===== src/rtl/serial_adder_pkg.sv =====
// Shared FSM encoding and sizing helper for the bit-serial adder controller.
package serial_adder_pkg;

  typedef enum logic [1:0] {
    ST_IDLE  = 2'd0,
    ST_SHIFT = 2'd1,
    ST_DONE  = 2'd2
  } state_t;

  // Ceiling log2, never less than 1 so a counter always has at least one bit.
  function automatic int unsigned clog2(input int unsigned n);
    int unsigned r;
    r = 0;
    for (int i = 0; i < 32; i++) begin
      if ((64'd1 << i) < 64'(n)) r = 32'(i + 1);
    end
    return (r == 0) ? 32'd1 : r;
  endfunction

endpackage


===== src/rtl/serial_adder_ctrl_full_adder.sv =====
// Single-bit adder datapath: a full adder composed of two half adders.

// Half adder: sum and carry of two bits.
module half_adder (
  input  logic i_x,
  input  logic i_y,
  output logic o_sum_c,
  output logic o_carry_c
);
  assign o_sum_c   = i_x ^ i_y;
  assign o_carry_c = i_x & i_y;
endmodule

// Full adder: chains two half adders and ORs their carries.
module full_adder (
  input  logic i_a,
  input  logic i_b,
  input  logic i_cin,
  output logic o_sum_c,
  output logic o_carry_c
);
  logic w_s1;
  logic w_c1;
  logic w_c2;

  half_adder u_ha0 (
    .i_x       (i_a),
    .i_y       (i_b),
    .o_sum_c   (w_s1),
    .o_carry_c (w_c1)
  );

  half_adder u_ha1 (
    .i_x       (w_s1),
    .i_y       (i_cin),
    .o_sum_c   (o_sum_c),
    .o_carry_c (w_c2)
  );

  assign o_carry_c = w_c1 | w_c2;
endmodule


===== src/rtl/serial_adder_ctrl.sv =====
// Bit-serial adder controller: accepts operands, adds one bit per cycle LSB
// first, and presents the result until the consumer takes it.
module serial_adder_ctrl
  import serial_adder_pkg::*;
#(
  parameter int unsigned WIDTH = 8
) (
  input  logic             clk,
  input  logic             rst,
  input  logic             start_valid,
  output logic             start_ready,
  input  logic [WIDTH-1:0] a,
  input  logic [WIDTH-1:0] b,
  input  logic             cin,
  output logic [WIDTH-1:0] sum,
  output logic             cout,
  output logic             done_valid,
  input  logic             done_ready,
  output logic             busy
);

  localparam int unsigned     CNT_W    = clog2(WIDTH);
  localparam logic [CNT_W-1:0] CNT_LAST = CNT_W'(WIDTH - 1);

  state_t           r_state;
  logic [WIDTH-1:0] r_a;
  logic [WIDTH-1:0] r_b;
  logic [WIDTH-1:0] r_sum;
  logic             r_carry;
  logic             r_cout;
  logic [CNT_W-1:0] r_cnt;
  logic             r_start_ready;
  logic             r_done_valid;
  logic             r_busy;

  logic             w_sum_bit;
  logic             w_carry_nxt;
  logic [WIDTH-1:0] w_sum_shift;

  // Per-bit add of the current operand LSBs with the running carry.
  full_adder u_fa (
    .i_a       (r_a[0]),
    .i_b       (r_b[0]),
    .i_cin     (r_carry),
    .o_sum_c   (w_sum_bit),
    .o_carry_c (w_carry_nxt)
  );

  // Result register shifts right, new bit enters at the MSB.
  if (WIDTH == 1) begin : g_w1
    assign w_sum_shift = w_sum_bit;
  end else begin : g_wn
    assign w_sum_shift = {w_sum_bit, r_sum[WIDTH-1:1]};
  end

  // Controller FSM with registered handshake outputs and datapath registers.
  always_ff @(posedge clk or posedge rst) begin
    if (rst) begin
      r_state       <= ST_IDLE;
      r_a           <= '0;
      r_b           <= '0;
      r_sum         <= '0;
      r_carry       <= 1'b0;
      r_cout        <= 1'b0;
      r_cnt         <= '0;
      r_start_ready <= 1'b1;
      r_done_valid  <= 1'b0;
      r_busy        <= 1'b0;
    end else begin
      case (r_state)
        ST_IDLE: begin
          if (start_valid) begin
            r_state       <= ST_SHIFT;
            r_a           <= a;
            r_b           <= b;
            r_carry       <= cin;
            r_sum         <= '0;
            r_cout        <= 1'b0;
            r_cnt         <= '0;
            r_start_ready <= 1'b0;
            r_busy        <= 1'b1;
          end
        end
        ST_SHIFT: begin
          r_a     <= r_a >> 1;
          r_b     <= r_b >> 1;
          r_carry <= w_carry_nxt;
          r_sum   <= w_sum_shift;
          if (r_cnt == CNT_LAST) begin
            // Last bit: counter saturates here, never wraps.
            r_state      <= ST_DONE;
            r_cout       <= w_carry_nxt;
            r_busy       <= 1'b0;
            r_done_valid <= 1'b1;
          end else begin
            r_cnt <= r_cnt + CNT_W'(1);
          end
        end
        ST_DONE: begin
          // Return to IDLE only; an accept can happen no earlier than next edge.
          if (done_ready) begin
            r_state       <= ST_IDLE;
            r_done_valid  <= 1'b0;
            r_start_ready <= 1'b1;
          end
        end
        default: begin
          r_state       <= ST_IDLE;
          r_start_ready <= 1'b1;
          r_done_valid  <= 1'b0;
          r_busy        <= 1'b0;
        end
      endcase
    end
  end

  assign start_ready = r_start_ready;
  assign done_valid  = r_done_valid;
  assign busy        = r_busy;
  assign sum         = r_sum;
  assign cout        = r_cout;

endmodule


===== config.mk =====
export PLATFORM = asap7
export DESIGN_NAME = serial_adder_ctrl
export DESIGN_NICKNAME = d
export VERILOG_FILES = /design/src/rtl/serial_adder_pkg.sv /design/src/rtl/serial_adder_ctrl_full_adder.sv /design/src/rtl/serial_adder_ctrl.sv
export SDC_FILE = /design/constraint.sdc
export NUM_CORES = 1
export LEC_CHECK = 0
export ABC_CLOCK_PERIOD_IN_PS = 230
export BUFFER_PORTS_ARGS = -buffer_cell BUFx2_ASAP7_75t_R
export CAP_MARGIN = 10
export CELL_PAD_IN_SITES_DETAIL_PLACEMENT = 1
export CELL_PAD_IN_SITES_GLOBAL_PLACEMENT = 1
export CORE_UTILIZATION = 45
export CORNER = BC
export DETAILED_ROUTE_END_ITERATION = 16
export PLACE_DENSITY = 0.84
export SYNTH_ARGS = -nofsm -noshare
export SYNTH_HDL_FRONTEND = slang
export SYNTH_HIERARCHICAL = 1
export SYNTH_MINIMUM_KEEP_SIZE = 0
export SYNTH_SLANG_ARGS = --single-unit

===== constraint.sdc =====
# times in ps, capacitances in fF
create_clock -name clk -period 230 [get_ports clk]
set_input_delay 34.5 -clock clk [delete_from_list [all_inputs] [get_ports clk]]
set_output_delay 34.5 -clock clk [all_outputs]
set_load 1 [all_outputs]

* Word level (Yosys, flattened, before mapping)
Index checks and enable logic that the tools add are counted.
** Word-level totals
- Bits in registers :: 34
- Input port bits :: 21
- Output and inout port bits :: 12
- Word-level logic and storage cells :: 61
** Operators by class
- $add $sub $neg :: 1
- Equality and inequality tests :: 7
- Muxes and demuxes :: 26
- Bitwise gates (word level) :: 8
- Reductions and logical operators :: 9
** Operator list (number)
- $pmux W8 S2 :: 3
- $mux W8 :: 3
- $reduce_and A3 Y1 :: 6
- $pmux W1 S3 :: 3
- $mux W1 :: 8
- $ne A2 B2 Y1 const B :: 4
- $mux W2 :: 3
- $mux W3 :: 2
- $pmux W2 S3 :: 1
- $pmux W3 S2 :: 1
- $pmux W1 S2 :: 2
- $add A3 B1 Y3 const B :: 1
- $eq A3 B3 Y1 const B :: 1
- $not A1 Y1 :: 3
- $and A1 B1 Y1 :: 2
- $eq A2 B1 Y1 const B :: 1
- $eq A2 B2 Y1 const B :: 1
- $logic_not A2 Y1 :: 1
- $reduce_and A2 Y1 :: 1
- $reduce_bool A2 Y1 :: 1
- $xor A1 B1 Y1 :: 2
- $or A1 B1 Y1 :: 1

* Longest topological paths before layout
Gate-level depths: netlist of the first run.
- Word-level depth :: 5
- Mapped depth :: 7
- Depth with buffers taken out :: 7

* By module
The synthesis of the first run kept the hierarchy.
** Modules (own cells, without submodules)
- serial_adder_ctrl :: instances 1, cells an instance 167, area an instance 24.626 sq um, seq. area each 12.889 sq um
- half_adder :: instances 2, cells an instance 2, area an instance 0.262 sq um, seq. area each 0.000 sq um
- full_adder :: instances 1, cells an instance 1, area an instance 0.175 sq um, seq. area each 0.000 sq um

* Worst setup path after synthesis of the first run
No wires, ideal clock.
- Kind :: flip-flop to flip-flop
- From :: register r_a[0]
- To :: register r_carry
- Setup time :: 14.7 ps
- Arrival time :: 153.2 ps
- Data required time :: 215.3 ps
- Setup slack :: 62.1 ps
- Stages on the path, launching flop included :: 8
- Buffers on the path :: 0
- Clock period less this slack :: 167.9 ps
- Cell sequence :: DFFASRHQNx1 INVx1 XOR2x1 AND2x2 OR2x6 AND3x1 AO21x1 OA21x2
** Between the ends
- Longest elaborated chain between the ends :: 4
- Elaborated cells on any way between the ends :: 5
- Those cells by class :: mux (1); bitwise (4)
** Ends and longest elaborated chain
- start, declared :: line serial_adder_ctrl.sv:26 : logic [WIDTH-1:0] r_a;
- start signal, assigned :: line serial_adder_ctrl.sv:85 : r_a <= r_a >> 1;
- $xor A1 B1 Y1 :: line serial_adder_ctrl_full_adder.sv:10 : assign o_sum_c = i_x ^ i_y;
- net u_fa.w_s1 :: line serial_adder_ctrl_full_adder.sv:22 : logic w_s1;
- $and A1 B1 Y1 :: line serial_adder_ctrl_full_adder.sv:11 : assign o_carry_c = i_x & i_y;
- net u_fa.w_c2 :: line serial_adder_ctrl_full_adder.sv:24 : logic w_c2;
- $or A1 B1 Y1 :: line serial_adder_ctrl_full_adder.sv:40 : assign o_carry_c = w_c1 | w_c2;
- net w_carry_nxt :: line serial_adder_ctrl.sv:37 : logic w_carry_nxt;
- $pmux W1 S2 :: line serial_adder_ctrl.sv:70 : case (r_state)
- end signal, assigned :: line serial_adder_ctrl.sv:76 : r_carry <= cin;
- end signal, assigned :: line serial_adder_ctrl.sv:87 : r_carry <= w_carry_nxt;
- end, declared :: line serial_adder_ctrl.sv:29 : logic r_carry;
The timed path passes the listed nets, and every way through them passes these cells.
A chain may end at the register's enable or synchronous reset.

* Final worst setup path of the first run
- From :: register r_b[0]
- To :: register r_carry
** Between the ends
- Longest elaborated chain between the ends :: 4
- Elaborated cells on any way between the ends :: 5
- Those cells by class :: mux (1); bitwise (4)
** Ends and longest elaborated chain
- start, declared :: line serial_adder_ctrl.sv:27 : logic [WIDTH-1:0] r_b;
- start signal, assigned :: line serial_adder_ctrl.sv:86 : r_b <= r_b >> 1;
- $xor A1 B1 Y1 :: line serial_adder_ctrl_full_adder.sv:10
- net u_fa.w_s1 :: line serial_adder_ctrl_full_adder.sv:22
- $and A1 B1 Y1 :: line serial_adder_ctrl_full_adder.sv:11
- net u_fa.w_c2 :: line serial_adder_ctrl_full_adder.sv:24
- $or A1 B1 Y1 :: line serial_adder_ctrl_full_adder.sv:40
- net w_carry_nxt :: line serial_adder_ctrl.sv:37
- $pmux W1 S2 :: line serial_adder_ctrl.sv:70
The timed path passes the listed nets, and every way through them passes these cells.

==> results of run 1 <==
[state kept, by name (all words and copies together), names as in the netlist]
register / cells
done_valid: 1
cout: 1
r_state: 2
r_a: 8
r_carry: 1
start_ready: 1
sum: 8
r_b: 8
r_cnt: 3
busy: 1
[layout by cell type, fill, tap and decap left out, types with 5 or more instances in the layout]
master,synthesis,layout
BUFx2,6,38
INVx1,34,34
DFFASRHQNx1,34,34
TIEHIx1,1,34
OR3x1,17,17
AOI21x1,16,16
OA211x2,14,14
AO32x1,9,9
AO21x1,8,8
OA21x2,5,5
BUFx3,3,5
[metrics by stage]
| step | power (mW) | util | cells | worst slack, ps | instance area (µm²) |
|---|---|---|---|---|---|
| floorplan | 0.992 | - | 205 | 62.1 | 26.8 |
| global placement | 1.05 | 0.554 | 285 | 59.5 | 30.1 |
| detailed placement | 1.06 | 0.554 | 285 | 55.5 | 30.1 |
| CTS | 1.21 | 0.570 | 293 | 51.5 | 31.0 |
| global route | 1.25 | 0.570 | 293 | 46.9 | 31.0 |
| finish | 1.21 | 0.570 | 293 | 52.2 | 31.0 |
[critical path, cell delays in order, from the launching register on]
cell	delay [ps]
DFFASRHQNx1	49
INVx1	16
XOR2x1	22
AND2x2	17
OR2x6	15
AND3x1	19
AO21x1	13
OA21x2	15
[worst paths after layout]
| kind | startpoint | to | slack, ps | cells past startpoint |
|---|---|---|---|---|
| max | r_b[0] | r_carry | 52 | 7 |
| min | b[7] | r_b[7] | 7 | 2 |
| max reg2reg | r_b[0] | r_carry | 52 | 7 |
| min reg2reg | r_b[3] | r_b[3] | 39 | 1 |
| max in group asynchronous | rst | r_b[7] | 163 | 3 |
| min in group asynchronous | rst | r_state[1] | 7 | 2 |
[area by class of cell]
| cell class | count | area [µm²] | share of cell area |
|---|---|---|---|
| clock buffers | 8 | 0.846 | 0.0273 |
| inverters | 36 | 1.65 | 0.0532 |
| multi-input cells | 90 | 9.75 | 0.315 |
| flip-flops and latches | 34 | 12.9 | 0.416 |
| well taps | 54 | 1.57 | 0.0508 |
| tie cells | 34 | 1.49 | 0.0480 |
| repair buffers | 37 | 2.77 | 0.0895 |
[cells by family after synthesis]
logic type,Yosys count,synth area share
AND/OR/NAND/NOR,30,0.112
AO/OA/AOI/OAI,58,0.259
XOR/XNOR,2,0.0138
other,1,0.00173
buffers and inverters,47,0.104
flip-flops,34,0.509
[power groups by stage]
stage | sequential [mW] | combinational (mW) | clock, mW
2_1_floorplan | 0.441 | 0.551 | 0
3_3_place_gp | 0.450 | 0.602 | 0
3_5_place_dp | 0.452 | 0.608 | 0
4_1_cts | 0.445 | 0.609 | 0.159
5_1_grt | 0.450 | 0.638 | 0.165
6_report | 0.445 | 0.608 | 0.157
[metal layers]
metal / track usage / routed length [µm] / up-vias
M5: 0.0235 / 17 / 0
M1: - / - / 677
M7: 0 / 0 / -
M2: 0.149 / 179 / 1022
M4: 0.0276 / 47 / 22
M6: 0 / 0 / 0
M3: 0.141 / 243 / 100
==> results.tsv, run 1 <==
stage	metric	value	unit
route	finalWirelength	486	µm
worst_hold_path	holdCritPathClass	input port to flip-flop	
worst_setup_path	cp.arrival	203	ps
clocking	clock_latency	37	ps
route	first_pass_iters	4	
route	drt_iter0_markers	13	
placed_design	io_buffers	32	
logic_synthesis	synth_ff_type	DFFASRHQNx1	
power_and_ir_drop	power_frac_comb	0.502	
power_and_ir_drop	power.density	39100	mW/mm²
clocking	cts_max_level	2	
layout	areaGrowthSynthToFinish	22.3	%
global_routing	grt_pass1_vias	1808	
route	wl_per_cell	1.66	µm
worst_setup_path	crit_fanout	2	
logic_synthesis	synthesis.area	25.3	µm²
logic_synthesis	yosysWarnings	35	
logic_synthesis	netlist_instances	172	
clocking	holdBufCountCts	0	
timing	setup_viol	0	
timing	rsz0062_at_grt	false	
clocking	cts_made_buffers	5	
timing	slew_headroom	0.666	
clocking	ctsResizeCount	0	
placed_design	gp_congestion	0.527	
logic_synthesis	ys_top_cells_by_area	DFFASRHQNx1 51%, AOI21x1 7.4%, OA211x2 6.4%	
route	post-route-drc-count	0	
placed_design	dpl.hpwl	350	µm
global_routing	track_usage	0.0699	
timing	worst_pin_slew	107	ps
floorplanning	ios	33	
power_and_ir_drop	p_sw_frac	0.386	
floorplanning	die-area	90.3	µm²
global_routing	grt_max_degree	26	
logic_synthesis	synth_top_area_frac	0.509	
layout	finalNetCount	259	
route	vias_per_cell	6.22	
timing	hold_viol_final	0	
timing	skew	3.14	ps
layout	n_antenna_cell	0	
power_and_ir_drop	p_int	0.743	mW
logic_synthesis	ys_seq_area_frac	0.509	
floorplanning	std_cell_rows	27	
logic_synthesis	synth_cell_types	25	
power_and_ir_drop	vdd_drop_max	0.00780	V
worst_setup_path	path_class	flip-flop to flip-flop	
outcome	status	complete, no violations	
clocking	clock-sinks	34	
global_routing	overflow	0	
layout	drive_gt1_frac	0.297	
timing	setup_tns	0	ps
floorplanning	dieHeight	9.50	µm
global_routing	grt_pass1_wl	796	µm
timing	fin_crit	178	ps
power_and_ir_drop	p_sw	0.468	mW
logic_synthesis	ys_top_cells_by_count	34 x DFFASRHQNx1, 34 x INVx1, 17 x OR3x1, 16 x AOI21x1, 14 x OA211x2	
floorplanning	initial_core_util	0.466	
floorplanning	core_region_area	54.3	µm²
clocking	tritoncts	built	
timing	max_freq	5620	MHz
logic_synthesis	yosysTopAreaCell	DFFASRHQNx1	
timing	finalCritPeriodShare	0.773	
clocking	cts_setup_buffers	0	
logic_synthesis	avgSynthCellArea	0.147	µm²
clocking	clockBufferDepth	2	
layout	fill_cells	399	
power_and_ir_drop	clkPwrFrac	0.130	
power_and_ir_drop	seqPwrFrac	0.368	
timing	timing.hold.ws	7.09	ps
route	num_vias	1821	
logic_synthesis	ys_ff_latch	34	
floorplanning	chipWidth	9.50	µm
timing	slew_viol_final	0	
power_and_ir_drop	leakage	13.4	nW
worst_setup_path	critPathLaunchType	flip-flop	
logic_synthesis	postSynth.asyncResetShare	1.00	
clocking	path_clk_slew	23	ps
worst_setup_path	setup.worst_path.end_class	flip-flop	
clocking	cts_root_buf	BUFx2	
worst_setup_path	critPathRequiredTime	255	ps
job	drv_cap	0	
route	final_antenna_net_count	0	
(Power assumes the default switching activity.)
==> run 2, diff against run 1 <==
Settings changed: ABC_CLOCK_PERIOD_IN_PS 230 to 185.
Clock period 230 ps to 185 ps, I/O delays scaled along.
==> results.tsv, run 2 (same netlist as run 1, synthesis figures left out) <==
stage	metric	value	unit
route	vias_per_cell	6.20	
worst_setup_path	setup.worst_path.end_class	flip-flop	
worst_setup_path	ff2ff_path_depth	7	
timing	slew_headroom	0.791	
floorplanning	initial_core_util	0.466	
floorplanning	std_cell_rows	27	
power_and_ir_drop	leakage	13.4	nW
worst_setup_path	reg2reg_slack	3	ps
layout	final_common_cell	BUFx2	
clocking	clock-sinks	34	
worst_setup_path	cp.arrival	208	ps
global_routing	use_m2	0.156	
worst_setup_path	crit_fanout	2	
outcome	status	complete, no violations	
timing	max_freq	5510	MHz
floorplanning	die-area	90.3	µm²
clocking	tritoncts	built	
placed_design	io_buffers	32	
global_routing	busiest_layer	M2	
timing	hold_viol_final	0	
worst_hold_path	holdCritPathClass	input port to asynchronous set/reset pin	
power_and_ir_drop	power.density	47500	mW/mm²
global_routing	grt_pass1_vias	1762	
global_routing	global_route.usage.m3	0.141	
clocking	clockBufferDepth	2	
timing	worst_pin_slew	66.8	ps
floorplanning	ios	33	
clocking	clock_latency	37	ps
route	finalWirelength	486	µm
placed_design	dpl.hpwl	344	µm
layout	n_antenna_cell	0	
clocking	cts_made_buffers	5	
timing	slew_viol_final	0	
timing	finalCritPeriodShare	0.982	
timing	rsz0062_at_grt	false	
floorplanning	chipWidth	9.50	µm
clocking	cts_root_buf	BUFx2	
global_routing	overflow	0	
worst_setup_path	critPathLaunchType	flip-flop	
layout	final_cell_mix	39 x BUFx2, 34 x INVx1, 34 x DFFASRHQNx1, 34 x TIEHIx1, 17 x OR3x1	
timing	fin_crit	182	ps
floorplanning	dieHeight	9.50	µm
clocking	cts_max_level	2	
worst_setup_path	r2r_start	r_a[0]	
route	first_pass_iters	3	
floorplanning	core_region_area	54.3	µm²
global_routing	m4_usage	0.0266	
worst_setup_path	critPathRequiredTime	212	ps
route	wl_per_cell	1.66	µm
placed_design	gp_congestion	0.513	
power_and_ir_drop	vdd_drop_max	0.00976	V
global_routing	track_usage	0.0711	
timing	skew	3.31	ps
route	num_vias	1817	
timing	setup_viol	0	
layout	finalNetCount	261	
layout	drive_gt1_frac	0.297	
global_routing	grt_pass1_wl	804	µm
worst_setup_path	crit_start	r_a[0]	
power_and_ir_drop	p_total	1.47	mW
timing	setup_tns	0	ps
global_routing	grt_max_degree	35	
route	final_antenna_net_count	0	
worst_setup_path	path_class	flip-flop to flip-flop	
clocking	path_clk_slew	23	ps
route	post-route-drc-count	0	
job	drv_cap	0	
route	drt_iter0_markers	39	
layout	areaGrowthSynthToFinish	22.1	%
## run 2: through the flow
stage          setup WS [ps]  utilization  cell area, µm²  hold WS, ps  cells
2_1_floorplan           17.1            -            26.8         29.7    205
4_1_cts                 5.41        0.568            30.9        0.691    292
3_3_place_gp            10.3        0.557            30.2         38.2    285
3_5_place_dp            7.93        0.557            30.2         38.7    285
6_report                3.42        0.569            30.9         5.99    293
5_1_grt                 1.14        0.569            30.9         5.38    293
## run 2: path summary, 6_finish.rpt
| check | to |
|---|---|
| worst max-delay path | r_carry |
| worst min-delay path | r_a[2] |
| worst max register to register | r_carry |
| worst min register to register | r_b[2] |
| max in group asynchronous | start_ready |
| min in group clk | r_a[7] |
## run 2: worst max-delay path, cell delays in order (launching register included)
cell and delay, ps:
DFFASRHQNx1 50, INVx1 16, XOR2x1 22, AND2x2 18, OR2x6 15, AND3x1 20, AO21x1 13, OA21x2 16
## run 2: repair_timing
item | in CTS | in global routing
setup buffers | 0 | 0
endpoints found under the hold margin | 1 | 1
gates resized for setup | 0 | 0
hold buffers | 1 | 1
## run 2: area by class of cell
class | count | area (µm²)
fillers | 410 | 23.4
flip-flops and latches | 34 | 12.9
multi-input cells | 90 | 9.75
repair buffers | 39 | 3.03
inverters | 36 | 1.65
well taps | 54 | 1.57
tie cells | 34 | 1.49
clock buffers | 6 | 0.539
## run 2: layer usage
metal | wire, µm | up-vias
M6 | 0 | 0
M3 | 244 | 89
M7 | 0 | -
M5 | 19 | 0
M1 | - | 679
M4 | 40 | 20
M2 | 182 | 1029
## run 2: power breakdown
| part | internal [mW] | total (mW) | switching, mW |
|---|---|---|---|
| clock | 0.0609 | 0.150 | 0.0887 |
| sequential | 0.451 | 0.563 | 0.111 |
| combinational | 0.374 | 0.755 | 0.381 |
